==> src/rtl/board_input_conditioner.sv <==
// Multi-channel synchroniser, counter-based debounce filter and edge-event generator for board inputs.
// Define BOARD_INPUT_GLITCH_COUNT_EN to add the saturating glitch_count output.
module board_input_conditioner #(
  parameter int unsigned          CHANNELS        = 3,
  parameter int unsigned          SYNC_STAGES     = 2,
  parameter int unsigned          DEBOUNCE_CYCLES = 120000,
  parameter logic [CHANNELS-1:0]  INIT_LEVEL      = {CHANNELS{1'b0}}
) (
  input  logic                clock,
  input  logic                reset,
  input  logic [CHANNELS-1:0] raw_in,
  output logic [CHANNELS-1:0] stable_out,
  output logic [CHANNELS-1:0] rise_pulse,
  output logic [CHANNELS-1:0] fall_pulse,
  output logic                any_event
`ifdef BOARD_INPUT_GLITCH_COUNT_EN
  ,
  output logic [15:0]         glitch_count
`endif
);

  localparam int unsigned CNT_W   = $clog2(DEBOUNCE_CYCLES + 1);
  localparam int unsigned GLITCH_W = 16;

  if (DEBOUNCE_CYCLES < 1) begin : g_bad_debounce
    $error("board_input_conditioner: DEBOUNCE_CYCLES must be >= 1");
  end
  if (SYNC_STAGES < 2) begin : g_bad_sync
    $error("board_input_conditioner: SYNC_STAGES must be >= 2");
  end
  if (CHANNELS < 1) begin : g_bad_channels
    $error("board_input_conditioner: CHANNELS must be >= 1");
  end

  logic [CHANNELS-1:0] sync_q [SYNC_STAGES];
  logic [CNT_W-1:0]    cnt_q  [CHANNELS];
  logic [CNT_W-1:0]    cnt_d  [CHANNELS];
  logic [CHANNELS-1:0] sync_c;
  logic [CHANNELS-1:0] stable_d;
  logic [CHANNELS-1:0] rise_d;
  logic [CHANNELS-1:0] fall_d;
  logic [CHANNELS-1:0] glitch_c;
  logic                any_event_d;

  assign sync_c = sync_q[SYNC_STAGES-1];

  // Per-channel debounce state machine; the counter value is the state (0 = idle, >0 = qualifying).
  always_comb begin
    stable_d = stable_out;
    rise_d   = '0;
    fall_d   = '0;
    glitch_c = '0;
    for (int i = 0; i < int'(CHANNELS); i++) begin
      cnt_d[i] = '0;
      if (sync_c[i] != stable_out[i]) begin
        if (cnt_q[i] == CNT_W'(DEBOUNCE_CYCLES - 1)) begin
          stable_d[i] = sync_c[i];
          rise_d[i]   = sync_c[i];
          fall_d[i]   = ~sync_c[i];
        end else begin
          cnt_d[i] = cnt_q[i] + CNT_W'(1);
        end
      end else if (cnt_q[i] != '0) begin
        glitch_c[i] = 1'b1;
      end
    end
    any_event_d = |{rise_d, fall_d};
  end

  // Synchroniser chain, debounce counters and registered outputs.
  always_ff @(posedge clock) begin
    if (reset) begin
      for (int s = 0; s < int'(SYNC_STAGES); s++) sync_q[s] <= INIT_LEVEL;
      for (int i = 0; i < int'(CHANNELS); i++) cnt_q[i] <= '0;
      stable_out <= INIT_LEVEL;
      rise_pulse <= '0;
      fall_pulse <= '0;
      any_event  <= 1'b0;
    end else begin
      sync_q[0] <= raw_in;
      for (int s = 1; s < int'(SYNC_STAGES); s++) sync_q[s] <= sync_q[s-1];
      for (int i = 0; i < int'(CHANNELS); i++) cnt_q[i] <= cnt_d[i];
      stable_out <= stable_d;
      rise_pulse <= rise_d;
      fall_pulse <= fall_d;
      any_event  <= any_event_d;
    end
  end

`ifdef BOARD_INPUT_GLITCH_COUNT_EN
  // Cycles with at least one aborted qualification, saturating.
  always_ff @(posedge clock) begin
    if (reset) begin
      glitch_count <= '0;
    end else if ((|glitch_c) && (glitch_count != {GLITCH_W{1'b1}})) begin
      glitch_count <= glitch_count + GLITCH_W'(1);
    end
  end
`else
  logic unused_glitch;
  assign unused_glitch = |glitch_c;
`endif

endmodule
==> config.mk <==
export PLATFORM = ihp-sg13g2
export DESIGN_NAME = board_input_conditioner
export DESIGN_NICKNAME = d
export VERILOG_FILES = /design/src/rtl/board_input_conditioner.sv
export SDC_FILE = /design/constraint.sdc
export NUM_CORES = 1
export LEC_CHECK = 0
export BUFFER_PORTS_ARGS = -buffer_cell sg13g2_buf_2
export CAP_MARGIN = 20
export CORE_ASPECT_RATIO = 1.2
export CORE_UTILIZATION = 64
export DETAILED_ROUTE_END_ITERATION = 10
export PLACE_DENSITY = 0.86
export SLEW_MARGIN = 25
export SYNTH_ARGS = -nofsm -noshare
export SYNTH_HDL_FRONTEND = slang
export SYNTH_SLANG_ARGS = --single-unit
==> constraint.sdc <==
create_clock -name clock -period 2.6 [get_ports clock]
set_clock_uncertainty 0.05 [all_clocks]
set_input_delay 0.26 -clock clock [delete_from_list [all_inputs] [get_ports clock]]
set_output_delay 0.26 -clock clock [all_outputs]
set_load 0.02 [all_outputs]
==> results_dict.tcl <==
set metrics [dict create \
    outcome "finished with violations" \
    violations "fanout limit" \
    post_dp_cell_area_sq_um 6200 \
    die_h_um 138 \
    metal4_length_um 175 \
    antenna_found_initial 0 \
    wl_metal2_mm 4.61 \
    dp_cells 382 \
    drt_wl_total_mm 7.57 \
    grt_pass1_vias 2198 \
    synthCells 300 \
    wire_per_inst_um 18.3 \
    syn_area_per_cell_sq_um 18.7 \
    yosys.area.top_type_share_pct 58.4 \
    vias 2140 \
    io_pins 15 \
    maxSlewHeadroom_pct 78.4 \
    cts_num_sinks 67 \
    num-nets-final 407 \
    fin_total_pwr_w 0.00220 \
    dr_wl_metal3_mm 2.78 \
    hp-class "in -> reg" \
    die_w_um 121 \
    portBuffers 14 \
    tightest_slew_ns 0.542 \
    static-leakage-power_nw 143 \
    synth_cell_type_count 28 \
    clockRootBuffer "buf_4" \
    max-vdd-ir-drop_v 0.00234 \
    crit_path_end_kind "flip-flop" \
    grt_overflow 0 \
    dpl.hpwl_mm 5.24 \
    layout_common_cells "67 x dfrbpq_1, 67 x tiehi, 54 x nor2_1" \
    numCtsBuffers 17 \
    grt_pass1_wl_mm 12.8 \
    grtUsageTotal_pct 7.07 \
    tritoncts "built" \
    synthTopCellsByArea "dfrbpq_1 58%, xor2_1 7.7%, nor2_1 7.0%, xnor2_1 4.9%, nand2_1 2.7%" \
    cts_max_level 4 \
    drtAntennaViolNets 0 \
    drv_fanout 1 \
    taps 0 \
    synth.cell_area_sq_um 5620 \
    cp-start-kind "flip-flop" \
    firstDrtPassIters 4 \
    worstPathArrival_ns 1.73 \
    antenna_cells 0 \
    rsz0062_at_grt "false" \
    drive_gt1_share_pct 8.47 \
    ys_warn_count 2 \
    initial_core_util_pct 67.3 \
    max_cap_viol_count 0 \
    fillers 309 \
    cts_setup_buffers 0 \
    drc 0 \
    clock.fmax_mhz 642 \
    slew_viol_final 0 \
    instances_no_fill 413 \
    fin_crit_sh_pct 59.9 \
    pwr_density_cell_nw_per_um2 329 \
    setup_viol_count_final 0 \
    clk_latency_ns 0.34 \
    cp_max_fo 7 \
    path_class "reg -> reg" \
    clockBufferDepth 2 \
    crit_required_ns 2.77 \
    final_area_sq_um 6680 \
    drtIter0Drc 210 \
    synth_ff_type "dfrbpq_1" \
    gp_congestion 0.459 \
    clkTransAtPathRegs_ns 0.03 \
    yosysTopAreaCell "dfrbpq_1" \
    period_needed_ns 1.56 \
    via_per_inst 5.18 \
    hold_viol 0 \
    crit_slowest_cell "nand4_1" \
    ys_seq_area_share_pct 58.4 \
    path_cells "nand4_1, nor2_2, nand3_1, nand3b_1, buf_1, nor2_1" \
    synth-seq-cells 67 \
    setup_tns_ns 0 \
    area_delta_synth_final_pct 18.8 \
    rows 26 \
    dieArea_sq_um 16600 \
    max_stage_delay_ns 0.26 \
    core_area_sq_um 8350 \
    grt_start_max_net_pins 17 \
    fin_hold_ws_ns 0.0299 \
]
==> worst max-delay path: cells and delay by family, from the launching register on <==
family	cells	cell delay (ns)
buf+inv	1	0.17
simple gates	5	0.98
flops	1	0.23
==> synth_stat cells (2+ instances only) <==
cell type	count
mux2_1	3
buf_8	2
dfrbpq_1	67
nor4_1	13
nand4_1	14
xor2_1	30
and4_1	2
xnor2_1	19
nor3_1	4
nand2_1	21
buf_1	2
inv_1	16
nand2b_1	4
nor2_1	54
or3_1	2
and2_1	11
a21oi_1	3
o21ai_1	2
nor2b_1	7
nand3_1	16
==> registers in the layout, summed over array words and instances (netlist names) <==
register	cells
cnt_q	51
any_event	1
rise_pulse	3
fall_pulse	3
sync_q	6
stable_out	3
==> power breakdown <==
group	total [W]	internal, W	switching, W
sequential	0.00140	0.00140	0.00000254
clock	0.000770	0.000478	0.000291
combinational	0.0000278	0.00000715	0.0000206
==> layout make-up <==
class                   instances  area [sq um]  share of cell area, %
clock buffers                  17           392                   5.87
inverters                      16          87.1                   1.30
multi-input cells             210          2160                   32.3
repair buffers                 23           201                   3.02
tie cells                      67           486                   7.28
flip-flops and latches         67          3280                   49.2
clock inverters                13          70.8                   1.06
==> cells by family (layout without fill, tap and decap cells) <==
group           count (synthesis)  after routing  synth area share, %
compound gates                  5              5                0.807
xor+xnor                       49             49                 12.7
buf+inv                        22             69                 3.07
flops                          67             67                 58.4
mux                             3              3                0.969
other cells                     1             67                0.129
simple gates                  153            153                 24.0
==> stage by stage <==
stage,worst slack (ns),utilization (%)
global route,0.832,80.0
global placement,1.11,74.2
floorplan,1.34,-
CTS,1.04,79.8
detailed placement,1.08,74.2
finish,1.04,80.0
==> layer usage <==
layer	GRT usage [%]	up-vias	part of all wire, %
Metal3	10.0	35	37
Metal2	19.0	912	61
Metal4	0.192	0	2.3
Metal1	-	1193	-
Metal5	0	-	0
==> path summary, 6_finish.rpt <==
path / start / to / slack, ns / depth (start not counted)
max: cnt_q[0][34]$_SDFF_PP0_ / cnt_q[0][44]$_SDFF_PP0_ / 1.04 / 6
min: raw_in[2] / sync_q[0][2]$_SDFF_PP0_ / 0.03 / 2
max reg2reg: cnt_q[0][34]$_SDFF_PP0_ / cnt_q[0][44]$_SDFF_PP0_ / 1.04 / 6
min reg2reg: sync_q[0][2]$_SDFF_PP0_ / sync_q[0][5]$_SDFF_PP0_ / 0.21 / 1
==> repair_timing <==
action | in CTS | in global routing
hold buffers | 0 | 1
gates resized for setup | 0 | 0
hold endpoints to repair | 0 | 3
setup endpoints to repair | 0 | 0
Note: power is estimated with default switching activity, not from simulation.
